The PDK used here is ASAP7 with modified .lib files: the timing, capacitance and power values were changed, while the .lef, .gds and wire RC files are unchanged. All results below are for the modified .lib, and differ from what the original PDK gives.

File: src/rtl/elevator_pkg.sv
// Shared types and helpers for the single-car elevator scheduler.
// State encoding, default sizing and the "requests above/below a floor" queries.
package elevator_pkg;

   typedef enum logic [1:0] {IDLE, MOVE_UP, MOVE_DOWN, DOOR_OPEN} state_t;

   localparam int NUM_FLOORS_DEF = 5;
   localparam int FLOOR_W_DEF    = 3;
   localparam int MAX_FLOORS     = 32;
   localparam int CNT_W          = 16;

   // Request vectors are zero-extended to a fixed width so one helper serves any car size.
   typedef logic [MAX_FLOORS-1:0] floor_vec_t;

   function automatic logic any_above(floor_vec_t vec, int floor);
      logic hit;
      hit = 1'b0;
      for (int i = 0; i < MAX_FLOORS; i++) begin
         if (i > floor && vec[i]) hit = 1'b1;
      end
      return hit;
   endfunction

   function automatic logic any_below(floor_vec_t vec, int floor);
      logic hit;
      hit = 1'b0;
      for (int i = 0; i < MAX_FLOORS; i++) begin
         if (i < floor && vec[i]) hit = 1'b1;
      end
      return hit;
   endfunction

endpackage

File: src/rtl/elevator_scheduler_if.sv
// Button inputs and car status outputs of the elevator scheduler.
// master = scheduler side, slave = button panel / display side.
interface elevator_scheduler_if
   import elevator_pkg::*;
#(
   parameter int NUM_FLOORS = NUM_FLOORS_DEF,
   parameter int FLOOR_W    = FLOOR_W_DEF
);
   logic [NUM_FLOORS-1:0] buttons;
   logic [FLOOR_W-1:0]    current_floor;
   logic                  door_open;
   logic                  moving;
   logic                  dir_up;
   logic [NUM_FLOORS-1:0] pending;

   modport master (input buttons, output current_floor, door_open, moving, dir_up, pending);
   modport slave  (output buttons, input current_floor, door_open, moving, dir_up, pending);
endinterface

File: src/rtl/elevator_timer.sv
// Loadable down-counter that parks at zero; zero flags the expiry of an interval.
module elevator_timer #(
   parameter int W = 16
) (
   input  logic         clk,
   input  logic         rst,
   input  logic         load,
   input  logic [W-1:0] value,
   output logic         zero
);
   logic [W-1:0] count_reg;

   always_ff @(posedge clk) begin
      if (rst)                  count_reg <= '0;
      else if (load)            count_reg <= value;
      else if (count_reg != '0) count_reg <= count_reg - 1'b1;
   end

   assign zero = (count_reg == '0);
endmodule

File: src/rtl/elevator_scheduler.sv
// LOOK-policy request scheduler and motion sequencer for one elevator car.
// Optional idle parking to floor 0 is built when ELEV_PARK_EN is defined.
module elevator_scheduler
   import elevator_pkg::*;
#(
   parameter int NUM_FLOORS    = NUM_FLOORS_DEF,
   parameter int FLOOR_W       = FLOOR_W_DEF,
   parameter int TRAVEL_CYCLES = 4,
   parameter int DOOR_CYCLES   = 3
`ifdef ELEV_PARK_EN
  ,parameter int PARK_CYCLES   = 16
`endif
) (
   input logic                  clk,
   input logic                  rst,
   elevator_scheduler_if.master bus
);
   state_t                   state_reg;
   logic [FLOOR_W-1:0]       floor_reg, next_floor, open_floor;
   logic                     door_reg, moving_reg, dir_up_reg;
   logic [NUM_FLOORS-1:0]    pending_reg, clr;
   logic [2**FLOOR_W-1:0]    pend_full;
   floor_vec_t               pend_ext;
   logic                     is_move, here_req, step_here_req, btn_here;
   logic                     up_cur, dn_cur, up_nf, dn_nf, ahead_nf, behind_nf;
   logic                     open_en, door_bound, tmr_load, tmr_zero;
   logic                     park_go, park_hold;
   logic [CNT_W-1:0]         tmr_value;

   always_comb begin
      pend_full = '0;
      pend_full[NUM_FLOORS-1:0] = pending_reg;
      pend_ext = '0;
      pend_ext[NUM_FLOORS-1:0] = pending_reg;
   end

   assign is_move       = (state_reg == MOVE_UP) || (state_reg == MOVE_DOWN);
   assign next_floor    = (state_reg == MOVE_UP) ? floor_reg + 1'b1 : floor_reg - 1'b1;
   assign here_req      = pend_full[floor_reg];
   assign step_here_req = pend_full[next_floor];
   assign btn_here      = bus.buttons[floor_reg];
   assign up_cur        = any_above(pend_ext, int'(floor_reg));
   assign dn_cur        = any_below(pend_ext, int'(floor_reg));
   assign up_nf         = any_above(pend_ext, int'(next_floor));
   assign dn_nf         = any_below(pend_ext, int'(next_floor));
   assign ahead_nf      = (state_reg == MOVE_UP) ? up_nf : dn_nf;
   assign behind_nf     = (state_reg == MOVE_UP) ? dn_nf : up_nf;

   // The floor whose request is cleared this edge; the door floor masks presses all dwell long.
   assign open_en    = (state_reg == IDLE && here_req) || (is_move && tmr_zero && step_here_req) ||
                       (state_reg == DOOR_OPEN);
   assign open_floor = is_move ? next_floor : floor_reg;

   for (genvar gi = 0; gi < NUM_FLOORS; gi++) begin : g_clr
      assign clr[gi] = open_en && (open_floor == FLOOR_W'(gi));
   end

   // One timer serves travel and dwell: it reloads at every decision point, value set by the
   // destination of that decision (IDLE reloads every cycle; the value only matters on exit).
   assign door_bound = (state_reg == IDLE && here_req) || (is_move && step_here_req) ||
                       (state_reg == DOOR_OPEN && btn_here);
   assign tmr_load   = (state_reg == IDLE) || tmr_zero || (state_reg == DOOR_OPEN && btn_here);
   assign tmr_value  = door_bound ? CNT_W'(DOOR_CYCLES - 1) : CNT_W'(TRAVEL_CYCLES - 1);

   elevator_timer #(.W(CNT_W)) u_motion_timer (
      .clk   (clk),
      .rst   (rst),
      .load  (tmr_load),
      .value (tmr_value),
      .zero  (tmr_zero)
   );

`ifdef ELEV_PARK_EN
   logic park_zero, parking_reg;

   elevator_timer #(.W(CNT_W)) u_park_timer (
      .clk   (clk),
      .rst   (rst),
      .load  (state_reg != IDLE || pending_reg != '0),
      .value (CNT_W'(PARK_CYCLES - 1)),
      .zero  (park_zero)
   );

   assign park_go   = park_zero && (pending_reg == '0) && (floor_reg != '0);
   // A parking descent keeps going only while nothing at all is requested.
   assign park_hold = parking_reg && (pending_reg == '0) && (next_floor != '0);

   always_ff @(posedge clk) begin
      if (rst)                      parking_reg <= 1'b0;
      else if (state_reg == IDLE)   parking_reg <= park_go;
      else if (is_move && tmr_zero) parking_reg <= park_hold;
   end
`else
   assign park_go   = 1'b0;
   assign park_hold = 1'b0;
`endif

   always_ff @(posedge clk) begin
      if (rst) begin
         state_reg   <= IDLE;
         floor_reg   <= '0;
         door_reg    <= 1'b0;
         moving_reg  <= 1'b0;
         dir_up_reg  <= 1'b1;
         pending_reg <= '0;
      end else begin
         pending_reg <= (pending_reg | bus.buttons) & ~clr;
         unique case (state_reg)
            IDLE: begin
               if (here_req) begin
                  state_reg <= DOOR_OPEN;
                  door_reg  <= 1'b1;
               end else if (up_cur && (dir_up_reg || !dn_cur)) begin
                  state_reg  <= MOVE_UP;
                  moving_reg <= 1'b1;
                  dir_up_reg <= 1'b1;
               end else if (dn_cur || park_go) begin
                  state_reg  <= MOVE_DOWN;
                  moving_reg <= 1'b1;
                  dir_up_reg <= 1'b0;
               end
            end
            MOVE_UP, MOVE_DOWN: begin
               if (tmr_zero) begin
                  floor_reg <= next_floor;
                  if (step_here_req) begin
                     state_reg  <= DOOR_OPEN;
                     moving_reg <= 1'b0;
                     door_reg   <= 1'b1;
                  end else if (!(ahead_nf || park_hold)) begin
                     if (behind_nf) begin
                        state_reg  <= (state_reg == MOVE_UP) ? MOVE_DOWN : MOVE_UP;
                        dir_up_reg <= !dir_up_reg;
                     end else begin
                        state_reg  <= IDLE;
                        moving_reg <= 1'b0;
                     end
                  end
               end
            end
            DOOR_OPEN: begin
               if (tmr_zero && !btn_here) begin
                  door_reg <= 1'b0;
                  if (dir_up_reg ? up_cur : dn_cur) begin
                     state_reg  <= dir_up_reg ? MOVE_UP : MOVE_DOWN;
                     moving_reg <= 1'b1;
                  end else if (dir_up_reg ? dn_cur : up_cur) begin
                     state_reg  <= dir_up_reg ? MOVE_DOWN : MOVE_UP;
                     moving_reg <= 1'b1;
                     dir_up_reg <= !dir_up_reg;
                  end else begin
                     state_reg <= IDLE;
                  end
               end
            end
         endcase
      end
   end

   assign bus.current_floor = floor_reg;
   assign bus.door_open     = door_reg;
   assign bus.moving        = moving_reg;
   assign bus.dir_up        = dir_up_reg;
   assign bus.pending       = pending_reg;
endmodule

File: src/flat_wrapper.sv
// flat-port wrapper written by rule: the top's interface ports become plain ports
module elevator_scheduler_flat import elevator_pkg::*;
#(
   parameter int NUM_FLOORS    = NUM_FLOORS_DEF,
   parameter int FLOOR_W       = FLOOR_W_DEF,
   parameter int TRAVEL_CYCLES = 4,
   parameter int DOOR_CYCLES   = 3

)
  (clk, rst, bus_buttons, bus_current_floor, bus_door_open, bus_moving, bus_dir_up, bus_pending);
  elevator_scheduler_if #(.NUM_FLOORS(NUM_FLOORS), .FLOOR_W(FLOOR_W)) bus_i ();
  input logic clk;
  input logic rst;
  input wire logic [$bits(bus_i.buttons)-1:0] bus_buttons;
  output wire logic [$bits(bus_i.current_floor)-1:0] bus_current_floor;
  output wire logic [$bits(bus_i.door_open)-1:0] bus_door_open;
  output wire logic [$bits(bus_i.moving)-1:0] bus_moving;
  output wire logic [$bits(bus_i.dir_up)-1:0] bus_dir_up;
  output wire logic [$bits(bus_i.pending)-1:0] bus_pending;
  assign bus_i.buttons = bus_buttons;
  assign bus_current_floor = bus_i.current_floor;
  assign bus_door_open = bus_i.door_open;
  assign bus_moving = bus_i.moving;
  assign bus_dir_up = bus_i.dir_up;
  assign bus_pending = bus_i.pending;
  elevator_scheduler #(.NUM_FLOORS(NUM_FLOORS), .FLOOR_W(FLOOR_W), .TRAVEL_CYCLES(TRAVEL_CYCLES), .DOOR_CYCLES(DOOR_CYCLES)) u_core (.clk(clk), .rst(rst), .bus(bus_i));
endmodule
File: config.mk
export PLATFORM = asap7
export DESIGN_NAME = elevator_scheduler_flat
export DESIGN_NICKNAME = d
export VERILOG_FILES = /design/src/rtl/elevator_pkg.sv /design/src/rtl/elevator_scheduler_if.sv /design/src/rtl/elevator_timer.sv /design/src/rtl/elevator_scheduler.sv /design/src/flat_wrapper.sv
export SDC_FILE = /design/constraint.sdc
export NUM_CORES = 1
export LEC_CHECK = 0
export BC_NLDM_LIB_FILES = /design/modified/asap7sc7p5t_AO_RVT_FF_nldm_211120.lib /design/modified/asap7sc7p5t_INVBUF_RVT_FF_nldm_220122.lib /design/modified/asap7sc7p5t_OA_RVT_FF_nldm_211120.lib /design/modified/asap7sc7p5t_SIMPLE_RVT_FF_nldm_211120.lib /design/modified/asap7sc7p5t_SEQ_RVT_FF_nldm_220123.lib
export BUFFER_PORTS_ARGS = -buffer_cell BUFx4_ASAP7_75t_R
export CORE_MARGIN = 1
export CORE_UTILIZATION = 40
export CORNER = BC
export DETAILED_ROUTE_END_ITERATION = 8
export SYNTH_ARGS = -nofsm -noshare
export SYNTH_HDL_FRONTEND = slang
export SYNTH_HIERARCHICAL = 1
export SYNTH_MINIMUM_KEEP_SIZE = 0
export SYNTH_SLANG_ARGS = --single-unit
File: constraint.sdc
# times in ps, capacitances in fF
create_clock -name clk -period 330 [get_ports clk]
set_clock_uncertainty 5 [all_clocks]
set_input_delay 66 -clock clk [delete_from_list [all_inputs] [get_ports clk]]
set_output_delay 66 -clock clk [all_outputs]
set_load 5 [all_outputs]
File: asap7_excerpts/config.mk
# Some lines of asap7/config.mk
# A value set with ?= is a default, which the design's own settings replace.
export DONT_USE_CELLS          = *x1p*_ASAP7* *xp*_ASAP7*
export DONT_USE_CELLS          += SDF* ICG*
export IO_PLACER_H             ?= M4
export IO_PLACER_V             ?= M5
export PLACE_DENSITY ?= 0.60
export MIN_ROUTING_LAYER       ?= M2
export MIN_CLK_ROUTING_LAYER   ?= M4
export MAX_ROUTING_LAYER       ?= M7
File: asap7_excerpts/tech.lef
# Some lines of asap7/lef/asap7_tech_1x_201209.lef
LAYER M1
  TYPE ROUTING ;
  DIRECTION VERTICAL ;
  PITCH 0.036 ;
  WIDTH 0.018 ;
END M1
LAYER M2
  TYPE ROUTING ;
  DIRECTION HORIZONTAL ;
  WIDTH 0.018 ;
  PITCH 0.045 0.036 ;
END M2
LAYER M3
  TYPE ROUTING ;
  DIRECTION VERTICAL ;
  PITCH 0.036 ;
  WIDTH 0.018 ;
END M3
LAYER M4
  TYPE ROUTING ;
  DIRECTION HORIZONTAL ;
  PITCH 0.048 ;
  WIDTH 0.024 ;
END M4
LAYER M5
  TYPE ROUTING ;
  DIRECTION VERTICAL ;
  PITCH 0.048 ;
  WIDTH 0.024 ;
END M5
LAYER M6
  TYPE ROUTING ;
  DIRECTION HORIZONTAL ;
  PITCH 0.064 ;
  WIDTH 0.032 ;
END M6
LAYER M7
  TYPE ROUTING ;
  DIRECTION VERTICAL ;
  PITCH 0.064 ;
  WIDTH 0.032 ;
  TYPE ROUTING ;
  DIRECTION VERTICAL ;
END M7
# Some lines of asap7/lef/asap7sc7p5t_28_R_1x_220121a.lef
SITE asap7sc7p5t
  CLASS CORE ;
  SIZE 0.054 BY 0.270 ;
END asap7sc7p5t
File: asap7_excerpts/setRC.tcl
# Some lines of asap7/setRC.tcl
# kohm/um and fF/um, for estimates until the routed wires are extracted.
set_layer_rc -layer M2 -resistance 4.62311E-02 -capacitance 1.84542E-01
set_layer_rc -layer M3 -resistance 3.63251E-02 -capacitance 1.53955E-01
set_layer_rc -layer M4 -resistance 2.03083E-02 -capacitance 1.89434E-01
set_layer_rc -layer M5 -resistance 1.93005E-02 -capacitance 1.71593E-01
set_layer_rc -layer M6 -resistance 1.18619E-02 -capacitance 1.76146E-01
set_layer_rc -layer M7 -resistance 1.25311E-02 -capacitance 1.47030E-01
set_wire_rc -signal -resistance 3.23151E-02 -capacitance 1.73323E-01
set_wire_rc -clock -resistance 5.13971E-02 -capacitance 1.44549E-01
File: asap7_excerpts/modified/cells.lib
/* Modified .lib (not the original ASAP7 values) */
/* Excerpt of the modified library that the flow read. Cells: for some kinds of gate, the type with
   the most instances after synthesis of run 1. It also covers part of the worst setup path after
   layout of run 1. Some of that path's arcs have their delay table, with only the index points near
   the path's slews and loads. Where several tables fit an arc's edges, the slowest sets its delay;
   tables that set no delay on this path are left out. Further tables are examples, with their first
   few index points only. All files have the units and conditions of the first. Everything else is
   left out. */
/* /design/modified/asap7sc7p5t_AO_RVT_FF_nldm_211120.lib (modified) */
library (asap7sc7p5t_AO_RVT_FF_nldm_211120) {
  delay_model : table_lookup;
  capacitive_load_unit (1,ff);
  leakage_power_unit : "1pW";
  time_unit : "1ps";
  voltage_unit : "1V";
  nom_voltage : 0.77;
  lu_table_template (delay_template_7x7_x1) {
    variable_1 : input_net_transition;
    variable_2 : total_output_net_capacitance;
  }
  cell (AO21x1_ASAP7_75t_R) {
    area : 0.08748;
    leakage_power () {
      value : 109.9;
    }
    pin (Y) {
      direction : output;
      function : "(A1 * A2) + (B)";
      max_capacitance : 46.08;
    }
    pin (A1) {
      direction : input;
      capacitance : 0.607608;
    }
    pin (A2) {
      direction : input;
      capacitance : 0.62149;
    }
    pin (B) {
      direction : input;
      capacitance : 0.621774;
    }
  }
  cell (AOI21x1_ASAP7_75t_R) {
    area : 0.11664;
    pin (Y) {
      direction : output;
      function : "(!A1 * !B) + (!A2 * !B)";
      max_capacitance : 23.04;
      timing () {
        related_pin : "A1";
        timing_sense : negative_unate;
        timing_type : combinational;
        cell_rise (delay_template_7x7_x1) {
          index_1 ("10, 20");
          index_2 ("0.36, 0.72, 1.44");
          values ( \
            "10.2244, 11.9293, 14.902", \
            "12.1282, 14.0913, 17.5962" \
          );
        }
      }
    }
    pin (A1) {
      direction : input;
      capacitance : 1.21499;
    }
    pin (A2) {
      direction : input;
      capacitance : 1.06797;
    }
    pin (B) {
      direction : input;
      capacitance : 1.21679;
    }
  }
}
/* /design/modified/asap7sc7p5t_INVBUF_RVT_FF_nldm_220122.lib (modified) */
library (asap7sc7p5t_INVBUF_RVT_FF_nldm_211120) {
  lu_table_template (delay_template_7x7_x1) {
    variable_1 : input_net_transition;
    variable_2 : total_output_net_capacitance;
  }
  cell (BUFx2_ASAP7_75t_R) {
    area : 0.0729;
    leakage_power () {
      value : 119.161;
    }
    pin (Y) {
      direction : output;
      function : "A";
      max_capacitance : 92.16;
    }
    pin (A) {
      direction : input;
      capacitance : 0.55396;
    }
  }
  cell (BUFx3_ASAP7_75t_R) {
    area : 0.08748;
    pin (Y) {
      direction : output;
      function : "A";
      max_capacitance : 92.16;
      timing () {
        related_pin : "A";
        timing_sense : positive_unate;
        timing_type : combinational;
        cell_fall (delay_template_7x7_x1) {
          index_1 ("5, 10, 20, 40");
          index_2 ("1.44, 2.88, 5.76, 11.52");
          values ( \
            "16.0714, 18.1971, 21.7828, 28.1157", \
            "18.2017, 20.3291, 23.9057, 30.2412", \
            "22.273, 24.3953, 27.9787, 34.3311", \
            "28.3231, 30.6154, 34.3578, 40.8351" \
          );
        }
      }
    }
    pin (A) {
      direction : input;
      capacitance : 0.665772;
    }
  }
  cell (INVx1_ASAP7_75t_R) {
    area : 0.04374;
    leakage_power () {
      value : 60.9923;
    }
    pin (Y) {
      direction : output;
      function : "!A";
      max_capacitance : 46.08;
    }
    pin (A) {
      direction : input;
      capacitance : 0.854645;
    }
  }
  cell (INVx2_ASAP7_75t_R) {
    area : 0.05832;
    pin (Y) {
      direction : output;
      function : "!A";
      max_capacitance : 92.16;
      timing () {
        related_pin : "A";
        timing_sense : negative_unate;
        timing_type : combinational;
        cell_fall (delay_template_7x7_x1) {
          index_1 ("20, 40, 80, 160");
          index_2 ("5.76, 11.52");
          values ( \
            "18.5378, 27.5235", \
            "24.0731, 35.3497", \
            "30.9022, 46.3165", \
            "39.3102, 59.6371" \
          );
        }
      }
    }
    pin (A) {
      direction : input;
      capacitance : 1.65056;
    }
  }
}
/* /design/modified/asap7sc7p5t_OA_RVT_FF_nldm_211120.lib (modified) */
library (asap7sc7p5t_OA_RVT_FF_nldm_211120) {
  lu_table_template (delay_template_7x7_x1) {
    variable_1 : input_net_transition;
    variable_2 : total_output_net_capacitance;
  }
  power_lut_template (power_template_7x7_x1) {
    variable_1 : input_transition_time;
    variable_2 : total_output_net_capacitance;
  }
  cell (OA211x2_ASAP7_75t_R) {
    area : 0.11664;
    pin (Y) {
      direction : output;
      function : "(A1 * B * C) + (A2 * B * C)";
      max_capacitance : 92.16;
      timing () {
        related_pin : "C";
        timing_sense : positive_unate;
        timing_type : combinational;
        when : "(A1 * A2 * B)";
        cell_fall (delay_template_7x7_x1) {
          index_1 ("20, 40, 80, 160");
          index_2 ("1.44, 2.88");
          values ( \
            "31.3123, 34.1764", \
            "38.2651, 41.1312", \
            "50.0829, 53.1324", \
            "67.239, 70.5938" \
          );
        }
      }
    }
    pin (A1) {
      direction : input;
      capacitance : 0.606106;
    }
    pin (A2) {
      direction : input;
      capacitance : 0.638869;
    }
    pin (B) {
      direction : input;
      capacitance : 0.489459;
    }
    pin (C) {
      direction : input;
      capacitance : 0.500932;
    }
  }
  cell (OA21x2_ASAP7_75t_R) {
    area : 0.10206;
    leakage_power () {
      value : 240.338;
    }
    pin (Y) {
      direction : output;
      function : "(A1 * B) + (A2 * B)";
      max_capacitance : 92.16;
      internal_power () {
        related_pin : "B";
        when : "(!A1 * A2)";
        rise_power (power_template_7x7_x1) {
          index_1 ("5, 10");
          index_2 ("1.44, 2.88");
          values ( \
            "0.342705, 0.358565", \
            "0.333393, 0.3482" \
          );
        }
      }
    }
    pin (A1) {
      direction : input;
      capacitance : 0.69256;
    }
    pin (A2) {
      direction : input;
      capacitance : 0.726309;
    }
    pin (B) {
      direction : input;
      capacitance : 0.71268;
    }
  }
}
/* /design/modified/asap7sc7p5t_SIMPLE_RVT_FF_nldm_211120.lib (modified) */
library (asap7sc7p5t_SIMPLE_RVT_FF_nldm_250407) {
  lu_table_template (delay_template_7x7) {
    variable_1 : input_net_transition;
    variable_2 : total_output_net_capacitance;
  }
  power_lut_template (power_template_7x7) {
    variable_1 : input_transition_time;
    variable_2 : total_output_net_capacitance;
  }
  cell (AND2x2_ASAP7_75t_R) {
    area : 0.08748;
    cell_leakage_power : 119.72;
    leakage_power () {
      value : 119.72;
    }
    pin (Y) {
      direction : output;
      function : "(A * B)";
      max_capacitance : 92.16;
    }
    pin (A) {
      direction : input;
      capacitance : 0.588148;
    }
    pin (B) {
      direction : input;
      capacitance : 0.600091;
    }
  }
  cell (AND3x1_ASAP7_75t_R) {
    area : 0.08748;
    pin (Y) {
      direction : output;
      function : "(A * B * C)";
      max_capacitance : 46.08;
      timing () {
        related_pin : "C";
        timing_sense : positive_unate;
        timing_type : combinational;
        cell_fall (delay_template_7x7) {
          index_1 ("5, 10, 20");
          index_2 ("0.72, 1.44, 2.88");
          values ( \
            "11.8784, 13.9101, 17.5819", \
            "13.6268, 15.6558, 19.3354", \
            "16.6136, 18.6762, 22.3885" \
          );
        }
      }
    }
    pin (A) {
      direction : input;
      capacitance : 0.679455;
    }
    pin (B) {
      direction : input;
      capacitance : 0.636945;
    }
    pin (C) {
      direction : input;
      capacitance : 0.671234;
    }
  }
  cell (NAND2x1_ASAP7_75t_R) {
    area : 0.08748;
    cell_leakage_power : 119.027;
    leakage_power () {
      value : 119.027;
    }
    pin (Y) {
      direction : output;
      function : "(!A) + (!B)";
      max_capacitance : 46.08;
      timing () {
        related_pin : "A";
        timing_sense : negative_unate;
        timing_type : combinational;
        cell_rise (delay_template_7x7) {
          index_1 ("5, 10");
          index_2 ("0.72, 1.44");
          values ( \
            "11.3998, 14.3431", \
            "13.8092, 16.7701" \
          );
        }
      }
      internal_power () {
        related_pin : "B";
        rise_power (power_template_7x7) {
          index_1 ("5, 10");
          index_2 ("0.72, 1.44");
          values ( \
            "0.284891, 0.311478", \
            "0.259838, 0.282905" \
          );
        }
      }
    }
    pin (A) {
      direction : input;
      capacitance : 0.992662;
    }
    pin (B) {
      direction : input;
      capacitance : 0.994106;
    }
  }
  cell (NOR2x1_ASAP7_75t_R) {
    area : 0.08748;
    cell_leakage_power : 88.5347;
    leakage_power () {
      value : 88.5347;
    }
    pin (Y) {
      direction : output;
      function : "(!A * !B)";
      max_capacitance : 46.08;
      timing () {
        related_pin : "A";
        timing_sense : negative_unate;
        timing_type : combinational;
        cell_rise (delay_template_7x7) {
          index_1 ("5, 10, 20");
          index_2 ("0.72, 1.44, 2.88");
          values ( \
            "6.93307, 8.86336, 12.6387", \
            "8.1784, 10.1703, 13.9646", \
            "9.78279, 12.1577, 16.3737" \
          );
        }
      }
    }
    pin (A) {
      direction : input;
      capacitance : 1.13302;
    }
    pin (B) {
      direction : input;
      capacitance : 1.14836;
    }
  }
  cell (OR3x1_ASAP7_75t_R) {
    area : 0.08748;
    cell_leakage_power : 148.526;
    leakage_power () {
      value : 148.526;
    }
    pin (Y) {
      direction : output;
      function : "(A) + (B) + (C)";
      max_capacitance : 46.08;
      timing () {
        related_pin : "C";
        timing_sense : positive_unate;
        timing_type : combinational;
        cell_fall (delay_template_7x7) {
          index_1 ("5, 10, 20, 40");
          index_2 ("0.72, 1.44, 2.88");
          values ( \
            "23.8952, 27.0014, 32.1551", \
            "24.9653, 28.0703, 33.2227", \
            "27.0256, 30.1163, 35.2711", \
            "30.1124, 33.3051, 38.6088" \
          );
        }
      }
    }
    pin (A) {
      direction : input;
      capacitance : 0.790971;
    }
    pin (B) {
      direction : input;
      capacitance : 0.741956;
    }
    pin (C) {
      direction : input;
      capacitance : 0.781984;
    }
  }
  cell (TIEHIx1_ASAP7_75t_R) {
    area : 0.04374;
    cell_leakage_power : 1.98915;
    leakage_power () {
      value : 1.98915;
    }
    pin (H) {
      direction : output;
      function : "1";
    }
  }
  cell (XNOR2x2_ASAP7_75t_R) {
    area : 0.16038;
    cell_leakage_power : 348.865;
    leakage_power () {
      value : 348.865;
    }
    pin (Y) {
      direction : output;
      function : "(A * B) + (!A * !B)";
      max_capacitance : 92.16;
      timing () {
        related_pin : "A";
        timing_sense : non_unate;
        timing_type : combinational;
        cell_rise (delay_template_7x7) {
          index_1 ("5, 10, 20");
          index_2 ("1.44, 2.88, 5.76");
          values ( \
            "21.9794, 24.3829, 28.6979", \
            "23.2041, 25.6133, 29.924", \
            "25.3477, 27.7538, 32.0756" \
          );
        }
      }
    }
    pin (A) {
      direction : input;
      capacitance : 0.930726;
    }
    pin (B) {
      direction : input;
      capacitance : 0.872332;
    }
  }
}
/* /design/modified/asap7sc7p5t_SEQ_RVT_FF_nldm_220123.lib (modified) */
library (asap7sc7p5t_SEQ_RVT_FF_nldm_220123) {
  lu_table_template (delay_template_7x7) {
    variable_1 : input_net_transition;
    variable_2 : total_output_net_capacitance;
  }
  power_lut_template (passive_power_template_7x1) {
    variable_1 : input_transition_time;
  }
  cell (DFFHQNx1_ASAP7_75t_R) {
    area : 0.2916;
    leakage_power () {
      value : 302.903;
    }
    pin (QN) {
      direction : output;
      function : "IQN";
      max_capacitance : 46.08;
      timing () {
        related_pin : "CLK";
        timing_sense : non_unate;
        timing_type : rising_edge;
        cell_rise (delay_template_7x7) {
          index_1 ("10, 20, 40, 80");
          index_2 ("5.76, 11.52, 23.04");
          values ( \
            "49.4846, 64.3381, 92.6052", \
            "51.8836, 66.7236, 94.9995", \
            "55.3329, 70.1727, 98.4526", \
            "59.8212, 74.6516, 102.943" \
          );
        }
      }
    }
    pin (CLK) {
      direction : input;
      capacitance : 0.589871;
      internal_power () {
        when : "(!D * !QN)";
        fall_power (passive_power_template_7x1) {
          index_1 ("5, 10, 20");
          values ( \
            "0.861327, 0.854374, 0.848186" \
          );
        }
      }
    }
    pin (D) {
      direction : input;
      capacitance : 0.702125;
    }
    ff (IQN,IQNN) {
      clocked_on : "CLK";
      next_state : "!D";
    }
  }
}
(results with the modified .lib)
; The excerpt's cells in the synthesized netlist of run 1
[synth_cells_by_type]
columns = cell_type, count, total_area_um2
row1 = DFFHQNx1, 29, 8.456
row2 = NAND2x1, 28, 2.449
row3 = INVx1, 23, 1.006
row4 = AND2x2, 19, 1.662
row5 = OA21x2, 18, 1.837
row6 = OA211x2, 17, 1.983
row7 = AND3x1, 17, 1.487
row8 = AO21x1, 17, 1.487
row9 = OR3x1, 15, 1.312
row10 = XNOR2x2, 11, 1.764
row11 = AOI21x1, 11, 1.283
row12 = NOR2x1, 10, 0.875
row13 = BUFx2, 10, 0.729
row14 = BUFx3, 2, 0.175
row15 = INVx2, 2, 0.117
row16 = TIEHIx1, 1, 0.044
row17 = other types (29), 84, 11.518
row18 = all cells, 314, 38.185

; Worst setup path after layout of run 1, arc by arc
; Extracted parasitics: loads include the wires, and delays are computed at the effective capacitance, not at the whole load.
[layout_path_start]
path_kind = register -> register
launch_clk_at_ps = 51.2
[layout_arcs]
columns = cell_type, arc, edges, wire_delay_in_ps, input_slew_ps, fanout, output_load_fF, cell_delay_ps
row1 = DFFHQNx1, CLK -> QN, rise -> rise, 0.0, 32.3, 9, 9.49, 62.6
row2 = INVx2, A -> Y, rise -> fall, 2.2, 62.3, 8, 7.37, 31.2
row3 = OA211x2, C -> Y, fall -> fall, 0.4, 43.1, 1, 1.06, 38.4
row4 = OR3x1, C -> Y, fall -> fall, 0.1, 10.2, 1, 0.59, 24.4
row5 = AO32x2, B2 -> Y, fall -> fall, 0.0, 10.4, 2, 1.97, 42.2
row6 = BUFx3, A -> Y, fall -> fall, 0.3, 17.8, 4, 3.71, 24.4
row7 = AND3x1, C -> Y, fall -> fall, 0.1, 13.2, 1, 1.00, 15.3
row8 = OR3x1, C -> Y, fall -> fall, 0.1, 8.1, 1, 0.99, 25.7
row9 = AO21x1, A2 -> Y, fall -> fall, 0.1, 12.9, 1, 1.28, 25.6
row10 = AOI21x1, A1 -> Y, fall -> rise, 0.1, 14.8, 1, 0.75, 13.1
[layout_capture]
arrival_ps = 357.7
t_required_ps = 364.9
path_slack_ps = 7.2

(results with the modified .lib)
==> summary.txt, run 1 <==
Run status
  • Run status: complete, no violations

Finish
  • Commonest non-fill, non-tap cell in the layout: NAND2x1
  • Layout Cells excl Fill: 424
  • Final Cell Area: 42.7 µm²
  • FILL cells: 494
  • Most frequent cells in the layout: 28 x NAND2x1, 27 x DFFHQNx1, 22 x INVx1, 22 x BUFx3, 19 x AND2x2
  • Layout net count: 360
  • Post-layout util: 46.5%
  • Ant diodes: 0
  • Share of cells above drive strength 1: 41.2%
  • Max FFs per register: 16
  • Area Growth Syn to Fin: 11.8%

Logic synthesis
  • Post-synthesis sequential area ratio: 22.1%
  • Top cell type's share of synthesized area: 22.1%
  • Synth async-reset ratio: 0%
  • Gate count after technology mapping: 314
  • Largest area contributor in the netlist: DFFHQNx1
  • Synth unique cells: 45
  • Main synth FF type: DFFHQNx1
  • Seq cells post-synth: 29
  • Synth area leaders: DFFHQNx1 22%, NAND2x1 6.4%, OA211x2 5.2%
  • Syn_area_per_cell: 0.122 µm²
  • Post-Syn Area: 38.2 µm²
  • YS warnings: 34

Timing
  • Hold Vio Cnt, Final: 0
  • Final setup fails: 0
  • Least-Margin Pin Slew: 90.4 ps
  • Slew margin rel.: 71.7%
  • RSZ-0062 raised after global routing: false
  • Final worst path period need: 323 ps
  • Fmax: 3100 MHz
  • Final TNS setup: 0 ps
  • Final Slew Violations: 0
  • Final Cycle Share: 97.8%

Floorplan
  • Die X: 11.8 µm
  • Die area: 139 µm²
  • Starting density of the core: 41.6%
  • Io pins: 18
  • Die height: 11.8 µm
  • Core area: 91.9 µm²
  • Row count: 35

Route
  • Iteration-0 DRC Markers: 85
  • Vias post-DR: 3,008
  • Post-route ant nets: 0
  • Drt total wl: 792 µm
  • Residual DRC: 0
  • Detail-routed via count per cell: 7.09
  • WL/cell: 1.87 µm
  • TritonRoute pass-1 iters: 3

GRT
  • GR Overflow Total: 0
  • First-pass GRT wire length: 1.29 mm
  • GRT Overall Usage: 7.15%
  • Largest net degree at the start of global routing: 19
  • Vias in the first global route: 2,664

Clock tree
  • Clock Sinks: 29
  • Clock Latency Late Sink: 52 ps
  • CTS HTree Levels: 2
  • Post-CTS setup buffers: 0
  • Cts bufs inserted: 5
  • CTS tree: built
  • Clock transition at path regs: 33 ps
  • Root buffer cell: BUFx2
  • Clk buf depth: 2

Flow run
  • Max-cap violations: 0

Critical path
  • WS Path Type: register to register
  • Req. time, crit path: 365 ps
  • Worst-path fanout max: 9
  • Worst Reg2Reg Path Length in Cells: 9
  • Crit. End Element: register
  • Crit path launch type: register
  • FF-to-FF setup slack: 7 ps
  • Reg-to-reg critical path startpoint: u_core/bus.current_floor[0]$_SDFFE_PP0P_
  • Worst Path Arrival: 358 ps
  • Reg-to-reg critical path endpoint: u_core/bus.moving$_SDFFE_PP0P_

Place
  • Placed instance count: 416
  • IO Port Bufs: 17
  • Dpl hpwl: 608 µm
  • Placed cell area: 42.1 µm²
  • Gpl congestion: 0.532

Power and ir drop
  • Leak: 48.2 nW
  • Power density over the cells: 31,700 mW/mm²
  • VDD IR max: 7540 µV

Min path
  • Hold Path Class: input port to register
  • Hold wc startpoint: rst
  • Worst Hold Depth: 2
  • Min-Delay Endpoint: u_core/u_motion_timer/count_reg[2]$_SDFFE_PP0P_
report_power, final:
part / switching, mW / total, mW / leakage, nW / internal (mW)
clock: 0.0553 / 0.102 / 0.524 / 0.0466
sequential: 0.0528 / 0.305 / 9.47 / 0.253
combinational: 0.388 / 0.945 / 38.2 / 0.556
area by class of cell:
class / instances / area [µm²] / area share [%]
multi-input cells: 237 / 26.0 / 61.0
flip-flops and latches: 29 / 8.49 / 19.9
repair buffers: 39 / 3.66 / 8.57
well taps: 70 / 2.04 / 4.78
inverters: 26 / 1.24 / 2.90
tie cells: 15 / 0.656 / 1.54
clock buffers: 6 / 0.467 / 1.09
clock inverters: 2 / 0.117 / 0.273
cell families (layout without fill, tap and decap cells):
kind of cell	after synthesis	after routing	share of synthesized area [%]
buf+inv	46	73	9.47
compound gates	99	99	31.5
flops	29	29	22.1
simple gates	123	123	30.4
xor+xnor	15	15	6.30
other cells	2	15	0.229
critical path, cell delays in order (launching register included):
cell      delay [ps]
DFFHQNx1          63
INVx2             31
OA211x2           38
OR3x1             24
AO32x2            42
BUFx3             24
AND3x1            15
OR3x1             26
AO21x1            26
AOI21x1           13
layer usage:
layer | wire length [µm] | global-route usage (%) | vias up
M7 | 0 | 0 | -
M6 | 0 | 0 | 0
M5 | 11 | 1.54 | 0
M4 | 65 | 1.70 | 10
M3 | 367 | 13.4 | 151
M2 | 348 | 18.1 | 1638
M1 | - | - | 1209
how the worst max path moves through the flow:
stage,to,slack (ps),start
CTS,u_core/u_motion_timer/count_reg[2]$_SDFFE_PP0P_,8,u_core/bus.current_floor[1]$_SDFFE_PP0P_
detailed placement,u_core/state_reg[1]$_SDFFE_PP0P_,8,u_core/state_reg[0]$_SDFFE_PP0P_
global route,u_core/u_motion_timer/count_reg[2]$_SDFFE_PP0P_,0.6,u_core/state_reg[1]$_SDFFE_PP0P_
global placement,u_core/state_reg[1]$_SDFFE_PP0P_,12,u_core/state_reg[0]$_SDFFE_PP0P_
floorplan,u_core/u_motion_timer/count_reg[9]$_SDFFE_PP0P_,10,u_core/bus.current_floor[0]$_SDFFE_PP0P_
finish,u_core/bus.moving$_SDFFE_PP0P_,7,u_core/bus.current_floor[0]$_SDFFE_PP0P_
cells in the mapped netlist, types with 2 or more instances:
cell	n
AO31x2	2
XNOR2x2	11
BUFx3	2
DFFHQNx1	29
OAI21x1	5
OA22x2	2
AO221x1	2
BUFx6f	4
OR2x2	3
AO32x1	9
INVx1	23
AND4x2	5
NAND2x1	28
AO21x1	17
NOR2x1	10
AND2x2	19
OA21x2	18
OA31x2	3
INVx2	2
AO21x2	2
OR4x1	6
AND4x1	6
NAND3x1	2
AOI21x1	11
OA211x2	17
BUFx2	10
XOR2x2	4
BUFx12f	3
OR3x1	15
AOI211x1	7
AND3x1	17
AND5x1	7
timing repair:
| item | in CTS | in global routing |
|---|---|---|
| hold buffers | 0 | 0 |
| setup endpoints to repair | 0 | 3 |
| gates resized for setup | 0 | 2 |
per-stage QoR:
stage / hold slack (ps) / total power [mW] / setup slack (ps)
6_report: 35.4 / 1.35 / 7.22
5_1_grt: 33.5 / 1.39 / 0.599
4_1_cts: 34.8 / 1.35 / 7.65
3_5_place_dp: 51.7 / 1.25 / 7.65
3_3_place_gp: 51.2 / 1.25 / 12.3
2_1_floorplan: 48.6 / 1.18 / 10.1
Power figures use the tool's default switching activity.
==> inputs of run 2 (changes only) <==
--- a/config.mk
+++ b/config.mk
@@ -11,8 +11,10 @@
 export CORE_UTILIZATION = 40
 export CORNER = BC
 export DETAILED_ROUTE_END_ITERATION = 8
+export RECOVER_POWER = 50
 export SYNTH_ARGS = -nofsm -noshare
 export SYNTH_HDL_FRONTEND = slang
 export SYNTH_HIERARCHICAL = 1
 export SYNTH_MINIMUM_KEEP_SIZE = 0
 export SYNTH_SLANG_ARGS = --single-unit
+export TNS_END_PERCENT = 10
(results with the modified .lib)
==> run 2 against run 1 <==
  * Clock power hardly changed
  * Routed wire length did not move
  * Critical path depth unchanged
  * Largest power group unchanged
  * Count of clock-buffer cells in the layout stayed put
  * Critical endpoint unchanged
  * Maximum frequency unchanged
  * Via count stayed put
  * Setup slack about the same
==> summary.txt, run 2 (synthesis results as in run 1) <==
Run status
  • Run status: complete, no violations (unchanged)

Flow run
  • Max-cap violations: 0 (unchanged)

Route
  • Vias post-DR: 3,008 (unchanged)
  • WL/cell: 1.87 µm (unchanged)
  • WL M3: 367 µm (unchanged)
  • Post-route ant nets: 0 (unchanged)
  • Detail-routed via count per cell: 7.09 (unchanged)
  • M2 WL: 347 µm (was 348 µm)
  • Iteration-0 DRC Markers: 85 (unchanged)
  • Residual DRC: 0 (unchanged)
  • TritonRoute pass-1 iters: 3 (unchanged)
  • Drt total wl: 792 µm (unchanged)
  • M4 wire len: 65 µm (unchanged)

GRT
  • Largest net degree at the start of global routing: 19 (unchanged)
  • First-pass GRT wire length: 1.29 mm (unchanged)
  • GR Overflow Total: 0 (unchanged)
  • GRT Overall Usage: 7.15% (unchanged)
  • Vias in the first global route: 2,664 (unchanged)

Timing
  • Hold Vio Cnt, Final: 0 (unchanged)
  • Fmax: 3100 MHz (unchanged)
  • Slew margin rel.: 71.7% (unchanged)
  • Least-Margin Pin Slew: 90.4 ps (unchanged)
  • Final worst slack: 7.22 ps (about the same)
  • Final setup fails: 0 (unchanged)
  • RSZ-0062 raised after global routing: false (unchanged)
  • Final worst path period need: 323 ps (about the same)
  • Final Slew Violations: 0 (unchanged)
  • Final TNS setup: 0 ps (unchanged)
  • Final Cycle Share: 97.8% (about the same)

Min path
  • Hold wc startpoint: rst (unchanged)
  • Hold Path Class: input port to register (unchanged)

Finish
  • Layout net count: 360 (unchanged)
  • Ant diodes: 0 (unchanged)
  • Post-layout util: 46.5% (about the same)
  • Most frequent cells in the layout: 28 x NAND2x1, 27 x DFFHQNx1, 22 x INVx1 (was 28 x NAND2x1, 27 x DFFHQNx1, 22 x INVx1, 22 x BUFx3, 19 x AND2x2)
  • Final Cell Area: 42.7 µm² (about the same)
  • Area Growth Syn to Fin: 11.8% (about the same)
  • FILL cells: 495 (was 494)
  • Max FFs per register: 16 (unchanged)
  • Commonest non-fill, non-tap cell in the layout: NAND2x1 (unchanged)
  • Share of cells above drive strength 1: 41.2% (unchanged)

Place
  • Gpl congestion: 0.532 (unchanged)
  • IO Port Bufs: 17 (unchanged)
  • Placed cell area: 42.1 µm² (unchanged)
  • Dpl hpwl: 608 µm (unchanged)
  • Pre-CTS WS: 7.65 ps (unchanged)

Critical path
  • Crit-path cells: INVx2 > OA211x2 > OR3x1 > AO32x2 > BUFx3 > AND3x1 > OR3x1 > AO21x1 > AOI21x1 (unchanged)
  • Critical-path top delay cell: DFFHQNx1 (unchanged)
  • Crit path launch type: register (unchanged)
  • CP top delay family: compound AO/OA/AOI/OAI gates (unchanged)
  • Crit. End Element: register (unchanged)
  • Worst Path Arrival: 358 ps (about the same)
  • CP most frequent cell: OR3x1 (unchanged)
  • WS Path Type: register to register (unchanged)
  • CP bufs+invs: 2 (unchanged)
  • Reg-to-reg critical path startpoint: u_core/bus.current_floor[0]$_SDFFE_PP0P_ (unchanged)
  • Req. time, crit path: 365 ps (about the same)
  • CP peak stage delay: 63 ps (about the same)
  • Critical path origin: u_core/bus.current_floor[0]$_SDFFE_PP0P_ (unchanged)
  • Worst-path fanout max: 9 (unchanged)

Floorplan
  • Row count: 35 (unchanged)
  • Starting density of the core: 41.6% (unchanged)
  • Io pins: 18 (unchanged)
  • Die height: 11.8 µm (unchanged)
  • Die area: 139 µm² (unchanged)
  • Core area: 91.9 µm² (unchanged)
  • Die X: 11.8 µm (unchanged)

Clock tree
  • Cts bufs inserted: 5 (unchanged)
  • CTS tree: built (unchanged)
  • Clock Latency Late Sink: 52 ps (about the same)
  • Clock Sinks: 29 (unchanged)
  • Hold_buf cts: 0 (unchanged)
  • Clk buf depth: 2 (unchanged)
  • CTS HTree Levels: 2 (unchanged)
  • Clock transition at path regs: 33 ps (about the same)
  • Root buffer cell: BUFx2 (unchanged)
  • Post-CTS setup buffers: 0 (unchanged)

Power and ir drop
  • VDD IR max: 7540 µV (about the same)
  • Power density over the cells: 31,700 mW/mm² (about the same)
  • Pwr Total: 1.35 mW (about the same)
  • Leak: 48.2 nW (about the same)
## run 2: cell count changes in the layout (fill, tap and decap cells not counted)
cell   previous run  this run
BUFx3            22        21
BUFx2             5         6
## run 2: final cells by class
cell class                      count  area, µm²  area share, %
Sequential cell                    29       8.49           19.9
Multi-Input combinational cell    237       26.0           61.0
Timing Repair Buffer               39       3.65           8.54
Clock buffer                        6      0.467           1.09
Inverter                           26       1.24           2.90
Tap cell                           70       2.04           4.78
Clock inverter                      2      0.117          0.273
Tie cell                           15      0.656           1.54
## run 2: worst reg2reg max path, stage delays in order, from the launching register on
cell      delay (ps)
DFFHQNx1          63
INVx2             33
OA211x2           39
OR3x1             25
AO32x2            42
BUFx3             25
AND3x1            15
OR3x1             26
AO21x1            26
AOI21x1           13
## run 2: final timing paths
| path | end | slack (ps) | depth (start not counted) |
|---|---|---|---|
| min | u_core/u_motion_timer/count_reg[2]$_SDFFE_PP0P_ | 35 | 2 |
| max reg2reg | u_core/bus.moving$_SDFFE_PP0P_ | 7 | 9 |
| min reg2reg | u_core/bus.moving$_SDFFE_PP0P_ | 53 | 2 |
| max | u_core/bus.moving$_SDFFE_PP0P_ | 7 | 9 |
## run 2: what timing repair did
item | in CTS | in global routing
setup endpoints to repair | 0 | 3
endpoints found under the hold margin | 0 | 0
gates resized for setup | 0 | 2
## run 2: through the flow
stage                     hold WS [ps]  std cells
after floorplan                   48.6        327
after global placement            51.2        416
after detailed placement          51.7        416
after CTS                         34.8        424
after global routing              33.5        424
final                             35.4        424
## run 2: power breakdown
group / leakage [nW] / internal, mW / switching (mW)
combinational: 38.2 / 0.556 / 0.388
sequential: 9.47 / 0.253 / 0.0528
clock: 0.524 / 0.0466 / 0.0553
## run 2: metal layers
layer / vias to the layer above / part of all wire [%] / global-route usage, %
M6: 0 / 0 / 0
M5: 0 / 1.4 / 1.54
M3: 151 / 46 / 13.4
M7: - / 0 / 0
M4: 10 / 8.2 / 1.70
M2: 1638 / 44 / 18.1
M1: 1209 / - / -
==> inputs of run 3 (changes only) <==
--- a/config.mk
+++ b/config.mk
@@ -6,12 +6,13 @@
 export NUM_CORES = 1
 export LEC_CHECK = 0
 export BC_NLDM_LIB_FILES = /design/modified/asap7sc7p5t_AO_RVT_FF_nldm_211120.lib /design/modified/asap7sc7p5t_INVBUF_RVT_FF_nldm_220122.lib /design/modified/asap7sc7p5t_OA_RVT_FF_nldm_211120.lib /design/modified/asap7sc7p5t_SIMPLE_RVT_FF_nldm_211120.lib /design/modified/asap7sc7p5t_SEQ_RVT_FF_nldm_220123.lib
-export BUFFER_PORTS_ARGS = -buffer_cell BUFx4_ASAP7_75t_R
+export BUFFER_PORTS_ARGS = -buffer_cell BUFx2_ASAP7_75t_R
 export CORE_MARGIN = 1
 export CORE_UTILIZATION = 40
 export CORNER = BC
 export DETAILED_ROUTE_END_ITERATION = 8
 export RECOVER_POWER = 50
+export SLEW_MARGIN = 40
 export SYNTH_ARGS = -nofsm -noshare
 export SYNTH_HDL_FRONTEND = slang
 export SYNTH_HIERARCHICAL = 1
(results with the modified .lib)
==> run 3 against run 2 <==
  * Core utilization decreased by 0.56 points
  * First-iteration DRC count decreased by 2.4%
  * Critical endpoint is now u_core/u_motion_timer/count_reg[2]$_SDFFE_PP0P_
  * Via count decreased by 3.1%
==> summary.txt, run 3 (synthesis results as in run 1) <==
GRT
  • Vias in the first global route: 2,658 (was 2,664)
  • GRT Overall Usage: 7.18% (was 7.15%)
  • First-pass GRT wire length: 1.29 mm (about the same)
  • GR Overflow Total: 0 (unchanged)
  • Largest net degree at the start of global routing: 19 (unchanged)

Clock tree
  • CTS HTree Levels: 2 (unchanged)
  • Clock transition at path regs: 36 ps (was 33 ps)
  • Post-CTS setup buffers: 0 (unchanged)
  • CTS tree: built (unchanged)
  • Root buffer cell: BUFx2 (unchanged)
  • Clock Sinks: 29 (unchanged)
  • Hold_buf cts: 0 (unchanged)
  • Clock Latency Late Sink: 53 ps (was 52 ps)
  • Cts bufs inserted: 5 (unchanged)
  • Clk buf depth: 2 (unchanged)

Floorplan
  • Die height: 11.8 µm (unchanged)
  • Row count: 35 (unchanged)
  • Starting density of the core: 41.6% (unchanged)
  • Die X: 11.8 µm (unchanged)
  • Core area: 91.9 µm² (unchanged)
  • Io pins: 18 (unchanged)
  • Die area: 139 µm² (unchanged)

Place
  • Dpl hpwl: 614 µm (was 608 µm)
  • Pre-CTS WS: 12.4 ps (was 7.65 ps)
  • IO Port Bufs: 17 (unchanged)
  • Placed cell area: 41.6 µm² (was 42.1 µm²)
  • Gpl congestion: 0.542 (was 0.532)

Timing
  • Final TNS setup: 0 ps (unchanged)
  • Final setup fails: 0 (unchanged)
  • Final worst slack: 6.71 ps (was 7.22 ps)
  • Hold Vio Cnt, Final: 0 (unchanged)
  • Final Slew Violations: 0 (unchanged)
  • Least-Margin Pin Slew: 76.9 ps (was 90.4 ps)
  • Final Cycle Share: 98.0% (was 97.8%)
  • RSZ-0062 raised after global routing: false (unchanged)
  • Final worst path period need: 323 ps (about the same)
  • Fmax: 3090 MHz (was 3100 MHz)
  • Slew margin rel.: 76.0% (was 71.7%)

Critical path
  • Worst Path Arrival: 359 ps (was 358 ps)
  • FF-to-FF setup slack: 7 ps (about the same)
  • Req. time, crit path: 366 ps (was 365 ps)
  • Reg-to-reg critical path endpoint: u_core/u_motion_timer/count_reg[2]$_SDFFE_PP0P_ (was u_core/bus.moving$_SDFFE_PP0P_)
  • Worst-path fanout max: 18 (was 9)
  • Crit. End Element: register (unchanged)
  • Reg-to-reg critical path startpoint: u_core/bus.current_floor[1]$_SDFFE_PP0P_ (was u_core/bus.current_floor[0]$_SDFFE_PP0P_)
  • Worst Reg2Reg Path Length in Cells: 8 (was 9)
  • Crit path launch type: register (unchanged)
  • WS Path Type: register to register (unchanged)

Power and ir drop
  • VDD IR max: 6710 µV (was 7540 µV)
  • Leak: 47.4 nW (was 48.2 nW)
  • Power density over the cells: 31,700 mW/mm² (about the same)

Finish
  • Max FFs per register: 16 (unchanged)
  • Commonest non-fill, non-tap cell in the layout: NAND2x1 (unchanged)
  • Share of cells above drive strength 1: 40.9% (was 41.2%)
  • Register area: 8.49 µm² (unchanged)
  • FILL cells: 492 (was 495)
  • Layout net count: 358 (was 360)
  • Most frequent cells in the layout: 28 x NAND2x1, 27 x DFFHQNx1, 23 x BUFx2 (was 28 x NAND2x1, 27 x DFFHQNx1, 22 x INVx1)
  • Area Growth Syn to Fin: 10.4% (was 11.8%)
  • Final Cell Area: 42.2 µm² (was 42.7 µm²)
  • Ant diodes: 0 (unchanged)
  • Multi-input logic area: 26.0 µm² (unchanged)

Route
  • Post-route ant nets: 0 (unchanged)
  • WL/cell: 1.88 µm (was 1.87 µm)
  • Detail-routed via count per cell: 6.91 (was 7.09)
  • Drt total wl: 793 µm (was 792 µm)
  • TritonRoute pass-1 iters: 3 (unchanged)
  • Vias post-DR: 2,914 (was 3,008)
  • Residual DRC: 0 (unchanged)
  • Iteration-0 DRC Markers: 83 (was 85)

Min path
  • Hold wc startpoint: bus_buttons[2] (was rst)
  • Min-Delay Endpoint: u_core/bus.pending[2]$_SDFF_PP0_ (was u_core/u_motion_timer/count_reg[2]$_SDFFE_PP0P_)
  • Worst Hold Depth: 2 (unchanged)
  • Hold Path Class: input port to register (unchanged)

Flow run
  • Max-cap violations: 0 (unchanged)

Run status
  • Run status: complete, no violations (unchanged)
## run 3: cell count changes in the layout (fill, tap and decap cells not counted)
cell,change
BUFx6f,+3
BUFx4,-18
BUFx2,+17
BUFx3,-5
INVx4,+1
## run 3: repair_timing
| action | CTS | global route |
|---|---|---|
| gates resized for setup | 0 | 2 |
| setup endpoints to repair | 0 | 8 |
| endpoints found under the hold margin | 0 | 0 |
## run 3: worst max-delay path: stages (launching register included)
cell	delay [ps]
DFFHQNx2	58
BUFx6f	32
AND2x2	20
AO211x2	23
OA211x2	31
OR3x1	33
BUFx3	39
AO221x2	50
AOI21x1	14
## run 3: power by group
group	internal (mW)	switching [mW]
clock	0.0395	0.0597
sequential	0.252	0.0523
combinational	0.544	0.389
total	0.835	0.501
## run 3: layer usage
layer	GRT usage (%)	routed length, µm	part of all wire [%]	vias to the layer above
M1	-	-	-	1205
M2	18.8	366	46	1560
M3	13.0	350	44	140
M4	1.67	65	8.2	9
M5	1.60	11	1.4	0
M6	0	0	0	0
M7	0	0	0	-
## run 3: metrics by stage
step	hold WS (ps)	utilization [%]	power, mW	std cells
final	31.2	45.9	1.34	422
after global routing	28.9	45.9	1.38	422
after CTS	30.1	45.9	1.34	422
after detailed placement	51.5	45.3	1.24	414
after global placement	51.3	45.3	1.24	414
after floorplan	48.6	-	1.18	327
## run 3: area by class of cell
type	count	area share (%)
Multi-Input combinational cell	237	61.7
Sequential cell	29	20.1
Timing Repair Buffer	37	7.47
Tap cell	70	4.84
Inverter	26	2.94
Tie cell	15	1.56
Clock buffer	5	0.864
Clock inverter	3	0.484
## run 3: how the worst max path moves through the flow
stage                                                           end  cells past startpoint                                     start  slack (ps)
floorplan           u_core/u_motion_timer/count_reg[9]$_SDFFE_PP0P_                     11  u_core/bus.current_floor[0]$_SDFFE_PP0P_          10
global placement                   u_core/state_reg[1]$_SDFFE_PP0P_                      8          u_core/state_reg[0]$_SDFFE_PP0P_          15
detailed placement  u_core/u_motion_timer/count_reg[2]$_SDFFE_PP0P_                      8  u_core/bus.current_floor[1]$_SDFFE_PP0P_          12
CTS                 u_core/u_motion_timer/count_reg[2]$_SDFFE_PP0P_                      8  u_core/bus.current_floor[1]$_SDFFE_PP0P_           4
global route        u_core/u_motion_timer/count_reg[2]$_SDFFE_PP0P_                      8  u_core/bus.current_floor[1]$_SDFFE_PP0P_         0.6
finish              u_core/u_motion_timer/count_reg[2]$_SDFFE_PP0P_                      8  u_core/bus.current_floor[1]$_SDFFE_PP0P_           7
